`config.mk`:
```
export PLATFORM = ihp-sg13g2
export DESIGN_NAME = seg7_scan_driver
export DESIGN_NICKNAME = d
export VERILOG_FILES = /design/src/rtl/seg7_scan_driver.sv
export SDC_FILE = /design/constraint.sdc
export NUM_CORES = 1
export LEC_CHECK = 0
export BUFFER_PORTS_ARGS = -buffer_cell sg13g2_buf_2
export CORE_UTILIZATION = 32
export CTS_CLUSTER_SIZE = 8
export DETAILED_ROUTE_END_ITERATION = 10
export SLEW_MARGIN = 25
export SYNTH_ARGS = -nofsm -noshare
export SYNTH_HDL_FRONTEND = slang
export SYNTH_SLANG_ARGS = --single-unit
```
`constraint.sdc`:
```
create_clock -name clk -period 1.2 [get_ports clk]
set_input_delay 0.3 -clock clk [delete_from_list [all_inputs] [get_ports clk]]
set_output_delay 0.3 -clock clk [all_outputs]
set_load 0.01 [all_outputs]
```
`src/rtl/seg7_scan_driver.sv`:
```
// seg7_scan_driver: 8-digit multiplexed hex display scanner with anode dead time,
// per-digit blank/dp and a frame-aligned double buffer.
module seg7_scan_driver #(
    parameter int SCAN_DIV    = 100000,
    parameter int DEAD_CYCLES = 1000,
    parameter int NUM_DIGITS  = 8
) (
    input  logic        clk,
    input  logic        rst_n,
    input  logic        load,
    input  logic [31:0] data_in,
    input  logic [7:0]  dp_in,
    input  logic [7:0]  blank_in,
    output logic        load_pending,
    output logic        frame_done,
    output logic [7:0]  AN,
    output logic [6:0]  SEG,
    output logic        DP
);
    localparam int CW = $clog2(SCAN_DIV);
    localparam logic [111:0] HEX = {
        7'b0001110, 7'b0000110, 7'b0100001, 7'b1000110,
        7'b0000011, 7'b0001000, 7'b0010000, 7'b0000000,
        7'b1111000, 7'b0000010, 7'b0010010, 7'b0011001,
        7'b0110000, 7'b0100100, 7'b1111001, 7'b1000000
    };
    logic [CW-1:0] cnt_q, cnt_d;
    logic [2:0]    idx_q, idx_d;
    logic [31:0]   act_data_q, act_data_d, pend_data_q, pend_data_d;
    logic [7:0]    act_dp_q, act_dp_d, pend_dp_q, pend_dp_d;
    logic [7:0]    act_blank_q, act_blank_d, pend_blank_q, pend_blank_d;
    logic          load_pending_q, load_pending_d;
    logic [7:0]    an_q, an_d;
    logic [6:0]    seg_q, seg_d;
    logic          dp_q, dp_d;
    logic          wrap, last, swap, dark;
    logic [3:0]    nib;
    always_comb begin
        wrap           = cnt_q == CW'(SCAN_DIV - 1);
        last           = idx_q == 3'(NUM_DIGITS - 1);
        swap           = wrap && last && load_pending_q;
        cnt_d          = wrap ? '0 : cnt_q + 1'b1;
        idx_d          = wrap ? (last ? 3'd0 : idx_q + 3'd1) : idx_q;
        act_data_d     = swap ? pend_data_q : act_data_q;
        act_dp_d       = swap ? pend_dp_q : act_dp_q;
        act_blank_d    = swap ? pend_blank_q : act_blank_q;
        pend_data_d    = load ? data_in : pend_data_q;
        pend_dp_d      = load ? dp_in : pend_dp_q;
        pend_blank_d   = load ? blank_in : pend_blank_q;
        // a load on the swap edge refills pending, so the flag must survive
        load_pending_d = load | (load_pending_q & ~swap);
        nib            = act_data_q[{idx_q, 2'b00} +: 4];
        dark           = act_blank_q[idx_q];
        an_d           = (cnt_q < CW'(DEAD_CYCLES)) ? 8'hFF : ~(8'b1 << idx_q);
        seg_d          = dark ? 7'h7F : HEX[7'(nib) * 7'd7 +: 7];
        dp_d           = ~(act_dp_q[idx_q] & ~dark);
    end
    always_ff @(posedge clk or negedge rst_n) begin
        if (!rst_n) begin
            cnt_q          <= '0;
            idx_q          <= '0;
            act_data_q     <= '0;
            act_dp_q       <= '0;
            act_blank_q    <= '0;
            pend_data_q    <= '0;
            pend_dp_q      <= '0;
            pend_blank_q   <= '0;
            load_pending_q <= 1'b0;
            an_q           <= 8'hFF;
            seg_q          <= 7'h7F;
            dp_q           <= 1'b1;
        end else begin
            cnt_q          <= cnt_d;
            idx_q          <= idx_d;
            act_data_q     <= act_data_d;
            act_dp_q       <= act_dp_d;
            act_blank_q    <= act_blank_d;
            pend_data_q    <= pend_data_d;
            pend_dp_q      <= pend_dp_d;
            pend_blank_q   <= pend_blank_d;
            load_pending_q <= load_pending_d;
            an_q           <= an_d;
            seg_q          <= seg_d;
            dp_q           <= dp_d;
        end
    end
    assign frame_done   = wrap && last;
    assign load_pending = load_pending_q;
    assign AN           = an_q;
    assign SEG          = seg_q;
    assign DP           = dp_q;
endmodule
```
==> results.md, run 1 <==
- Input and output buffers added on the ports amount to 68.
- sg13g2_dfrbpq_1 is the most common cell in the netlist.
- The cell area that synthesis handed to floorplanning was 10640 um2.
- The maximum number of pins on one net before global-route repair is 17.
- The worst register-to-register path begins at cnt_q[11].
- For this run, the number of standard cells in the final layout without fillers is 661.
- In the synthesized netlist the dominant register cell turns out to be sg13g2_dfrbpq_1.
- The power per standard cell area is 873.6 nW/um2.
- The standard-cell row count is 47.
- The analysis attributes to cell leakage a power of 1268 nW.
- The worst min-delay path class is primary input to flip-flop.
- The fraction of layout instances using a drive strength above 1 is 0.2769.
- In the post-synthesis netlist, the biggest area contributors are sg13g2_dfrbpq_1 (61%), sg13g2_mux2_1 (18%), sg13g2_mux4_1 (2.5%), sg13g2_xnor2_1 (1.6%), sg13g2_inv_1 (1.5%).
- The startpoint class of the critical path is a flip-flop.
- The required time at the worst-slack endpoint is 900 ps.
- The number of sinks on the clock net is 133.
- CTS placed an instance of sg13g2_buf_8 at the clock tree root.
- The worst setup path category is flip-flop to primary output.
- The depth of the worst register-to-register path is 8.
- The combinational fraction of design power is 0.024.
- The worst setup path is captured at a primary output.
- The routed design could run at a clock period as short as 1643 ps.
- Clock tree synthesis inserted a total of 49 buffers.
- The number of DRC markers in iteration 0 is 114.
- The flow ran to the end, but the final reports show violations.
- Across the run, the number of max-cap violations was 0.
- In the routed design, unresolved DRC markers number 0.
- The worst reg2reg path endpoint is act_data_q[4].
- Counting flops and latches in the post-synthesis netlist gives 133.
- The core region is 32320 um2.
- After synthesis, the mean cell area works out to 24.17 um2.
- The number of instances on the worst hold path is 2.
- For this run the aggregate overflow at the end of global routing stands at 0.
- The remaining number of nets flagged by the antenna check after routing is 0.
- The final reports fail on fanout limit, setup timing.
- The final hold violation count is 0.
- The H-tree was split into 5 levels.
- Timing analysis after detailed placement gives a worst setup slack of -179.8 ps.
- The net switching power figure is 0.001792 W.
- After detailed routing, the total wire length is 18.48 mm.
- The maximum fanout along the worst path is 2.
- The clock share of power is 0.465.
- The share of the clock period used by the worst path is 1.370.
- The share of total power in sequential cells is 0.511.
- Across all setup checks in the final design, the least slack found is -443.4 ps.
- The max-slew violation count came to 0.
- The sum of net half-perimeters after detailed placement is 13.75 mm.
- The number of nets at the end of the flow is 707.
- In this run the worst setup path begins at cnt_q[11].
- Of all cell types, the one taking the most synthesized area is sg13g2_dfrbpq_1.
- TritonCTS built the clock tree.
- The number of antenna diodes in the final layout is 0.
- The via count of the first global-routing pass is 4278.
- The clock reaches the later pin of the worst-skew pair after 380 ps.
- Data arrives at the worst endpoint at 1340 ps.
- Based on the critical path, the design can be clocked at up to 0.6085 GHz.
- The smallest hold slack is 116.4 ps.
- The post-CTS clock slew at the launch and capture registers of the worst setup and hold paths is 20 ps.
- Compared with the post-synthesis result, the final layout area differs by 29.60%.
- The worst relative slew slack is 0.9126.
- The horizontal extent of the die is 217.3 um.
- During I/O placement, the number of pins put on the boundary was 69.
- The synthesis warning total is 1.
- Of the total power, the share spent switching nets is 0.1488.
- The first TritonRoute pass finished after 4 iterations.
- The vertical die dimension is 217.3 um.
- The flow inserted 0 tap cells.
- The internal portion of the total power is 0.01025 W.
- The number of buffers on the longest clock path is 3.
- Dividing the detail-routed via count by the number of cells gives 5.811.
- The number of max-fanout violations in the final report is 1.
- Ranked by instance count, the synthesized netlist is headed by sg13g2_dfrbpq_1 (133), sg13g2_mux2_1 (106), sg13g2_inv_1 (29).
- Setup violations remaining at the end of the flow were counted as 58.
- For this run, the register share of the synthesized area comes to 0.6126.
- For this configuration, the core starts out at a cell density of 0.3291.
- The average detailed-routed wire length per instance is 27.96 um.
- The critical path ends at frame_done.
- Routability-driven placement finished with a final weighted congestion of 0.5007.
- The first global-routing pass estimated 29.20 mm of wire.
- Setup repair after global routing could not meet its margin everywhere.
- For this run, the total global-route usage over all layers was measured as 0.05373.
- For the pin with the worst max-slew slack, the measured transition is 219.2 ps.
- The fill cell total of the finished layout is 1898.
- The area fraction of the dominant cell type after synthesis is 0.6126.
- The peak supply drop is 0.01838 V.
- After clock tree synthesis, the flow added hold-fix buffers numbering 0.
- The final total negative setup slack is -10160 ps.
- The total power after layout is 0.01204 W.
- The number of antenna violations at the first check in global routing is 0.
- The netlist uses 33 different library cells.
- The worst-case register-to-register setup slack is -210 ps.
- The number of nets handed over by synthesis was 491.
- The gate count of the mapped netlist is 440.
- The largest clock skew in the final design is 16.54 ps.
- The routed layout has 3841 vias.
- Once placement completed, the tool counted placed cells totaling 589.
- The floorplan step defined a die boundary enclosing 47220 um2.
[through the flow]
step	instance area, um2	utilization
final	13780	0.4265
after global routing	13780	0.4265
after CTS	13690	0.4235
after detailed placement	11940	0.3696
after global placement	11940	0.3696
after floorplan	10690	-
[worst max-delay path, cell delays in order, from the launching register on]
cell and delay, ps:
sg13g2_dfrbpq_2 190, sg13g2_nor4_2 150, sg13g2_nand4_1 150, sg13g2_nor3_2 140
sg13g2_buf_1 100, sg13g2_and3_2 170, sg13g2_buf_8 80
[sequential cells by signal, summed over array words and instances (netlist names)]
| name | cells |
|---|---|
| act_dp_q | 8 |
| act_data_q | 32 |
| pend_data_q | 32 |
| AN | 8 |
| SEG | 7 |
| act_blank_q | 8 |
| pend_dp_q | 8 |
| load_pending | 1 |
| idx_q | 3 |
| cnt_q | 17 |
| pend_blank_q | 8 |
| DP | 1 |
[metal layers]
layer / global-route usage / wire length, um
Metal2: 0.1330 / 10150
Metal3: 0.08680 / 8190
Metal4: 0 / 142
Metal5: 0 / 0
[cell families after synthesis]
| kind of cell | after synthesis | synth area share |
|---|---|---|
| flip-flops | 133 | 0.6126 |
| multiplexers | 113 | 0.2059 |
| AND/OR/NAND/NOR | 94 | 0.08325 |
| buffers and inverters | 59 | 0.04998 |
| AO/OA/AOI/OAI | 21 | 0.02097 |
| XOR/XNOR | 20 | 0.02729 |
[worst min-delay path by stage]
stage                          startpoint              end  slack [ps]
after floorplan                  cnt_q[0]         cnt_q[0]         250
after global placement    pend_data_q[10]   act_data_q[10]         310
after detailed placement   act_data_q[14]   act_data_q[14]         310
after CTS                     data_in[19]  pend_data_q[19]         100
after global routing          data_in[29]  pend_data_q[29]          70
final                         data_in[21]  pend_data_q[21]         120
[power groups by stage]
stage	Sequential [W]	Combinational, W	Clock [W]
after global placement	0.00620	0.000284	0
after floorplan	0.00618	0.000121	0
after CTS	0.00616	0.000293	0.00566
after global routing	0.00617	0.000314	0.00590
final	0.00616	0.000289	0.00559
after detailed placement	0.00621	0.000291	0
[cell type report]
type | count | area (um2) | share of cell area
Multi-Input combinational cell | 248 | 3627 | 0.2631
Clock buffer | 51 | 1519 | 0.1102
Clock inverter | 5 | 27.22 | 0.001974
Sequential cell | 133 | 6526 | 0.4735
Inverter | 29 | 157.9 | 0.01145
Timing Repair Buffer | 195 | 1927 | 0.1398
[timing repair]
action / 4_1_cts / 5_1_grt
setup buffers: 15 / 15
gates cloned: 0 / 0
pin swaps: 7 / 12
setup endpoints to repair: 62 / 76
resized for setup: 16 / 19
[cell usage in the layout (no fill, tap or decap), drive strengths merged, types with 5 or more instances in the layout]
cell	instances
buf	246
dfrbpq	133
mux2	106
inv	34
nor2	21
nand2	14
xnor2	12
nand2b	10
nand3	9
o21ai	8
xor2	8
mux4	7
nand4	7
and2	5
a221oi	5
or2	5
a21oi	5
nor3	5
and3	5
No activity file was read; power rests on OpenSTA's default activity.
==> run 2, diff against run 1 <==
--- a/config.mk
+++ b/config.mk
@@ -6,9 +6,12 @@
 export NUM_CORES = 1
 export LEC_CHECK = 0
 export BUFFER_PORTS_ARGS = -buffer_cell sg13g2_buf_2
+export CELL_PAD_IN_SITES_DETAIL_PLACEMENT = 1
+export CELL_PAD_IN_SITES_GLOBAL_PLACEMENT = 1
 export CORE_UTILIZATION = 32
 export CTS_CLUSTER_SIZE = 8
 export DETAILED_ROUTE_END_ITERATION = 10
+export PLACE_DENSITY_LB_ADDON = 0.1
 export SLEW_MARGIN = 25
 export SYNTH_ARGS = -nofsm -noshare
 export SYNTH_HDL_FRONTEND = slang
==> run 2 against run 1 <==
  * The run still ends with fanout limit, setup timing unresolved
  * Fmax increased by 1.3%
  * Core utilization grew 0.62 points
  * Worst hold slack gained 5.0 ps
  * Sequential share of layout area decreased by 0.69 points
  * Critical path depth unchanged
  * First-iteration DRC count rose by 7.9%
  * Via count fell by 0.34%
  * Cell area increased by 1.4%
  * Total power decreased by 0.15%
  * Register-to-register slack hardly changed
==> results.md, run 2 (synthesized netlist as in run 1, its figures left out) <==
- The horizontal extent of the die is 217.3 um.
- The number of antenna violations at the first check in global routing came to 0.
- After the flow finishes, the layout carries non-filler instances totaling 673.
- Along the worst path, the maximum fanout reaches 2.
- CTS built an H-tree with a depth of 5.
- The number of max-fanout violations in the final report is 1.
- The leading cell type in the layout, fill and taps excluded is sg13g2_dfrbpq_1.
- The number of vias in the routed layout is 3828.
- The library cells used most frequently in the layout, excluding fill and tap cells, are sg13g2_dfrbpq_1 (128), sg13g2_mux2_1 (104), sg13g2_buf_2 (96), sg13g2_buf_1 (84), sg13g2_buf_8 (49).
- The die covers 47220 um2.
- Setup violations remaining at the end of the flow were counted as 59.
- The repair_antennas step left the layout with diodes totalling 0.
- IR analysis of the VDD net gives a maximum drop of 0.01355 V.
- The number of hold buffers added after CTS is 0.
- The post-CTS clock slew at the launch and capture registers of the worst setup and hold paths is 20 ps.
- The number of DRC markers in iteration 0 is 123.
- Along the worst hold path, the cell count comes to 2.
- The worst setup path is captured at a primary output.
- The number of remaining DRC errors is 0.
- The run finished, with violations left.
- The largest registers in the layout are act_data_q x32, pend_data_q x32, cnt_q x17.
- The first global-routing pass estimated 30.02 mm of wire.
- 69 I/O pins were placed.
- Counting every sink on the clock net gives 133.
- The number of cells on the worst reg-to-reg path is 9.
- The path class of the tightest hold or removal check is primary input to flip-flop.
- In this run the core area contains 47 standard-cell rows.
- The root buffer cell is sg13g2_buf_8.
- The number of placed instances, taps included, is 599.
- The TritonCTS clock tree is done.
- Setup repair after global routing could not meet its margin everywhere.
- The fill cell total of the finished layout is 2043.
- The share of the clock period used by the worst path is 1.351.
- STA classifies the critical path startpoint as a flip-flop.
- The worst relative slew slack is 0.9108.
- The final reports fail on fanout limit, setup timing.
- The clock latency on the worst-skew pair is 370 ps.
- The critical path is of the flip-flop to primary output type.
- The total grt overflow is 0.
- Across every metal layer, demand over resource in global routing totals 0.05522.
- The via count of the first global-routing pass is 4542.
- The detail route stage leaves a number of antenna-violating nets equal to 0.
- The transition time of the tightest slew-check pin is 223.7 ps.
- For this configuration, the core starts out at a cell density of 0.3291.
- The congestion estimate from routability-driven global placement came to 0.5044.
- The required time at the worst-slack endpoint is 900 ps.
- The post-detailed-route via-to-cell ratio is 5.688.
- The max-slew violation count is 0.
- Once routing completed, OpenROAD measured the worst setup slack at -421.8 ps.
- The average detailed-routed wire length per instance is 28.39 um.
- The vertical die dimension is 217.3 um.
- No sink is reached through more buffers than the 3 on the longest clock path.
- The smallest clock period supported by the final layout is computed as 1622 ps.
- The total power after layout is 0.01202 W.
- For this design the ratio of total power to cell area is 859.8 nW/um2.
- During placement, the flow inserted port buffers numbering 68.
- The pre-antenna-repair detailed-routing pass consisted of 4 iterations.
- Detailed placement ended at an HPWL of 14.28 mm.
- The floorplan step defined a core boundary enclosing 32320 um2.
- Buffers inserted during clock tree synthesis total 49.
- The maximum clock frequency is 0.6166 GHz.
- The final hold violation count is 0.
- The routed wire length is 19.11 mm.
- Data on the critical path arrives at its endpoint at 1320 ps.
- The maximum number of pins on one net before global-route repair is 17.
- The number of nets at the end of the flow is 720.
- Max-cap violations in this run came to 0.
- In the final layout, the share of cells above drive strength 1 is 0.2912.
- The number of well taps is 0.
- The area overhead of the layout relative to synthesis is 31.47%.
- For this design the static power due to leakage is 1209 nW.
- The clock arrives with 8.449 ps of skew.
## run 2: changes by cell type in the layout (fill, tap and decap cells not counted), moves of 2 or more
cell | previous run | this run
sg13g2_inv_1 | 34 | 32
sg13g2_buf_16 | 17 | 19
sg13g2_buf_4 | 7 | 10
sg13g2_buf_2 | 89 | 96
## run 2: power by group
group | switching [W] | internal [W]
logic | 0.000115 | 0.000168
registers | 0.0000583 | 0.00610
clock network | 0.00161 | 0.00397
## run 2: layout make-up
cell class	instances	area (um2)	share of cell area
Inverter	29	165.1	0.01181
Sequential cell	133	6525	0.4666
Timing Repair Buffer	208	2132	0.1525
Clock buffer	50	1511	0.1081
Multi-Input combinational cell	248	3623	0.2591
Clock inverter	5	27.22	0.001946
## run 2: repair_timing
item	in CTS	in global routing
setup buffers	15	9
gates cloned	0	0
gates resized for setup	22	13
setup endpoints to repair	57	65
pin swaps	12	13
## run 2: through the flow
| stage | cell area, um2 | hold WS, ps | util | setup slack (ps) | TNS, ps |
|---|---|---|---|---|---|
| after floorplan | 10690 | 249.9 | - | -84.92 | -2250 |
| after global placement | 12150 | 308.8 | 0.3760 | -190.6 | -9211 |
| after detailed placement | 12150 | 309.4 | 0.3760 | -255.2 | -12180 |
| after CTS | 13890 | 94.29 | 0.4297 | -469.4 | -11190 |
| after global routing | 13980 | 85.06 | 0.4327 | -536.1 | -15640 |
| final | 13980 | 121.4 | 0.4327 | -421.8 | -9939 |
## run 2: routing by layer
layer,routed length (um),part of all wire,vias up,global-route usage
Metal2,10210,0.53,1711,0.1313
Metal1,-,-,2103,-
Metal3,8849,0.46,14,0.09341
Metal4,46,0.0024,0,0
Metal5,0,0,-,0
## run 2: final timing paths
path | from | slack, ps | endpoint
max in group asynchronous | rst_n | 640 | AN[7]
max reg2reg | cnt_q[14] | -220 | act_data_q[9]
min | data_in[3] | 120 | pend_data_q[3]
min in group asynchronous | rst_n | 220 | act_data_q[8]
max | cnt_q[14] | -420 | frame_done
min reg2reg | pend_data_q[25] | 310 | act_data_q[25]
## run 2: worst max-delay path, stage by stage, from the launching register on
cell and delay (ps):
sg13g2_dfrbpq_1 180, sg13g2_nor4_2 150, sg13g2_nand4_1 130, sg13g2_nor3_2 140, sg13g2_buf_1 100, sg13g2_and3_2 160, sg13g2_buf_8 80
==> run 3, diff against run 2 <==
--- a/config.mk
+++ b/config.mk
@@ -11,8 +11,9 @@
 export CORE_UTILIZATION = 32
 export CTS_CLUSTER_SIZE = 8
 export DETAILED_ROUTE_END_ITERATION = 10
-export PLACE_DENSITY_LB_ADDON = 0.1
+export PLACE_DENSITY = 0.64
 export SLEW_MARGIN = 25
 export SYNTH_ARGS = -nofsm -noshare
 export SYNTH_HDL_FRONTEND = slang
 export SYNTH_SLANG_ARGS = --single-unit
+export TNS_END_PERCENT = 100
==> run 3 against run 2 <==
  * The flow still finishes with violations (fanout limit, setup timing)
  * Sequential share of layout area fell by 0.42 points
  * Total power fell by 0.13%
  * Flip-flop and latch count did not move
  * Die area did not move
  * Register-to-register slack improved by 20 ps
  * Sequential power barely moved
  * Critical path depth did not move
  * Via count rose by 0.73%
  * Critical path type unchanged
  * Largest cell class unchanged
==> results.md, run 3 (synthesized netlist as in run 1, its figures left out) <==
- The flow ran to the end, but the final reports show violations.
- The checks that failed: fanout limit, setup timing.
- The design received a total of 0 well taps at floorplan.
- The final hold violation count is 0.
- The largest clock skew in the final design is 18.39 ps.
- Setup repair after global routing could not meet its margin everywhere.
- For this run, the number of standard cells in the final layout without fillers is 668.
- The routed wire length is 19.30 mm.
- The initialized floorplan defines 47 standard-cell rows.
- Entering global routing, the biggest net connects 17 pins.
- The first-pass GRT wire length is 30.81 mm.
- Across every metal layer, demand over resource in global routing totals 0.05646.
- The number of cells on the worst reg-to-reg path is 9.
- The number of DRC markers in iteration 0 is 86.
- For this design the static power due to leakage is 1203 nW.
- The number of max-fanout violations in the final report is 1.
- The total grt overflow is 0.
- The number of buffers on the longest clock path is 3.
- The horizontal extent of the die is 217.3 um.
- The remaining number of nets flagged by the antenna check after routing is 0.
- The number of violations of the max-capacitance limit is 0.
- The congestion estimate from routability-driven global placement came to 0.5117.
- The vertical die dimension is 217.3 um.
- The worst relative slew slack is 0.9111.
- The number of nets at the end of the flow is 714.
- TritonCTS created 49 clock buffers.
- The largest registers in the layout are act_data_q x32, pend_data_q x32, cnt_q x17.
- The max-slew violation count came to 0.
- Power spread over the standard cell area amounts to 850.6 nW/um2.
- During placement, the flow inserted port buffers numbering 68.
- The number of sinks on the clock net is 133.
- The kind of capture point of the worst setup path is a primary output.
- The largest single stage delay on the critical path is 190 ps.
- The transition time of the tightest slew-check pin is 223.0 ps.
- In this run the worst path has a maximum fanout of 2.
- The number of hold buffers added after CTS is 0.
- The number of antenna violations at the first check in global routing is 0.
- The number of instances on the worst hold path is 2.
- The number of detailed-route iterations in the first pass is 4.
- Relative to the synthesized area, the layout overhead comes to 32.72%.
- The worst setup path is launched from a flip-flop.
- The number of top-level design ports is 69.
- The area enclosed by the die boundary is 47220 um2.
- Clock tree synthesis selected as its root buffer the cell sg13g2_buf_8.
- The total power after layout is 0.01201 W.
- Summed over all nets, wire length on Metal3 after detailed routing comes to 8.889 mm.
- The worst setup path category is flip-flop to primary output.
- The routed design uses 152 um of Metal4 wire.
- Setup violations remaining at the end of the flow were counted as 58.
- The post-route worst setup slack is -460.1 ps.
- The slowest stage of the critical path is the sg13g2_dfrbpq_2 cell.
- The antenna diode instance count is 0.
- The post-detailed-route via-to-cell ratio is 5.772.
- The effective utilization at floorplan is 0.3291.
- The cell total after placement is 594.
- Prior to clock tree synthesis, the placed netlist has a worst setup slack of -263.8 ps.
- The highest routed metal layer is Metal4.
- The worst-case IR drop observed on VDD is 0.01473 V.
- For this run, the top clock speed supported by timing is 0.6024 GHz.
- Walking the worst path, the cells encountered are nor4_2 > nand4_1 > nor3_2 > buf_2 > and3_2 > buf_8.
- The number of remaining DRC errors is 0.
- The later pin in the worst-skew pair is clocked with a latency of 380 ps.
- The via count of the first global-routing pass is 4593.
- The final total negative setup slack is -10600 ps.
- The average detailed-routed wire length per instance is 28.90 um.
- The routed design could run at a clock period as short as 1660 ps.
- The number of vias in the routed layout is 3856.
- The post-CTS clock slew at the launch and capture registers of the worst setup and hold paths is 20 ps.
- The detailed router put a total of 10.26 mm of wire on Metal2.
- The H-tree generated during clock tree synthesis spans 5 levels.
- The worst min-delay path class is primary input to flip-flop.
- TritonCTS built the clock tree.
- The fraction of layout instances using a drive strength above 1 is 0.2904.
- The HPWL after detailed placement is 14.49 mm.
- The arrival time reported for the critical path endpoint is 1360 ps.
- The share of the clock period used by the worst path is 1.383.
- The core region is 32320 um2.
- Leaving out fill and tap cells, the most frequent cells in the layout are sg13g2_dfrbpq_1 (127), sg13g2_mux2_1 (104), sg13g2_buf_1 (88), sg13g2_buf_2 (87), sg13g2_buf_8 (49).
- The required time at the worst-slack endpoint is 900 ps.
- Leaving out fill and tap cells, the most frequent cell in the layout is sg13g2_dfrbpq_1.
==> run 3: changes by cell type in the layout (fill, tap and decap cells not counted), moves of 4 or more <==
cell and delta:
sg13g2_nor2_1 -5, sg13g2_buf_16 +5, sg13g2_buf_1 +4, sg13g2_buf_2 -9, sg13g2_buf_4 -5, sg13g2_nor2_2 +5
==> run 3: per-stage QoR <==
step	util	area (um2)	hold slack [ps]
after floorplan	-	10690	249.9
after global placement	0.3714	12000	302.1
after detailed placement	0.3716	12010	308.4
after CTS	0.4325	13980	92.05
after global routing	0.4368	14120	39.08
final	0.4368	14120	114.5
==> run 3: layer usage <==
layer,up-vias,GRT usage
Metal5,-,0
Metal4,0,0
Metal3,16,0.09542
Metal2,1747,0.1343
Metal1,2093,-
==> run 3: path summary, 6_finish.rpt <==
path                            startpoint               to  slack [ps]
hold reg to reg            pend_blank_q[6]   act_blank_q[6]         310
max in group asynchronous            rst_n   act_blank_q[3]         410
setup / recovery                 cnt_q[11]       frame_done        -460
min in group asynchronous            rst_n    act_data_q[7]         300
setup reg to reg                 cnt_q[11]    act_data_q[1]        -200
hold / removal                 data_in[15]  pend_data_q[15]         110
==> run 3: power breakdown <==
group	total [W]	switching [W]	internal (W)
clock	0.00556	0.00158	0.00398
sequential	0.00616	0.0000597	0.00610
combinational	0.000289	0.000115	0.000174
==> run 3: final cells by class <==
class | count | area (um2)
flip-flops and latches | 133 | 6526
clock inverters | 5 | 27.22
multi-input cells | 248 | 3658
inverters | 29 | 159.7
clock buffers | 51 | 1519
repair buffers | 202 | 2226
fillers | 2050 | 18200
==> run 3: critical path: cells and delay by family (launching register included) <==
kind                   cells  cell delay, ps
buffers and inverters      2             200
DFF                        1             190
and+or+nand+nor            4             620
==> run 3: timing repair <==
action,4_1_cts,5_1_grt
setup endpoints to repair,66,73
pin swaps,10,14
setup buffers,13,8
gates resized for setup,33,24
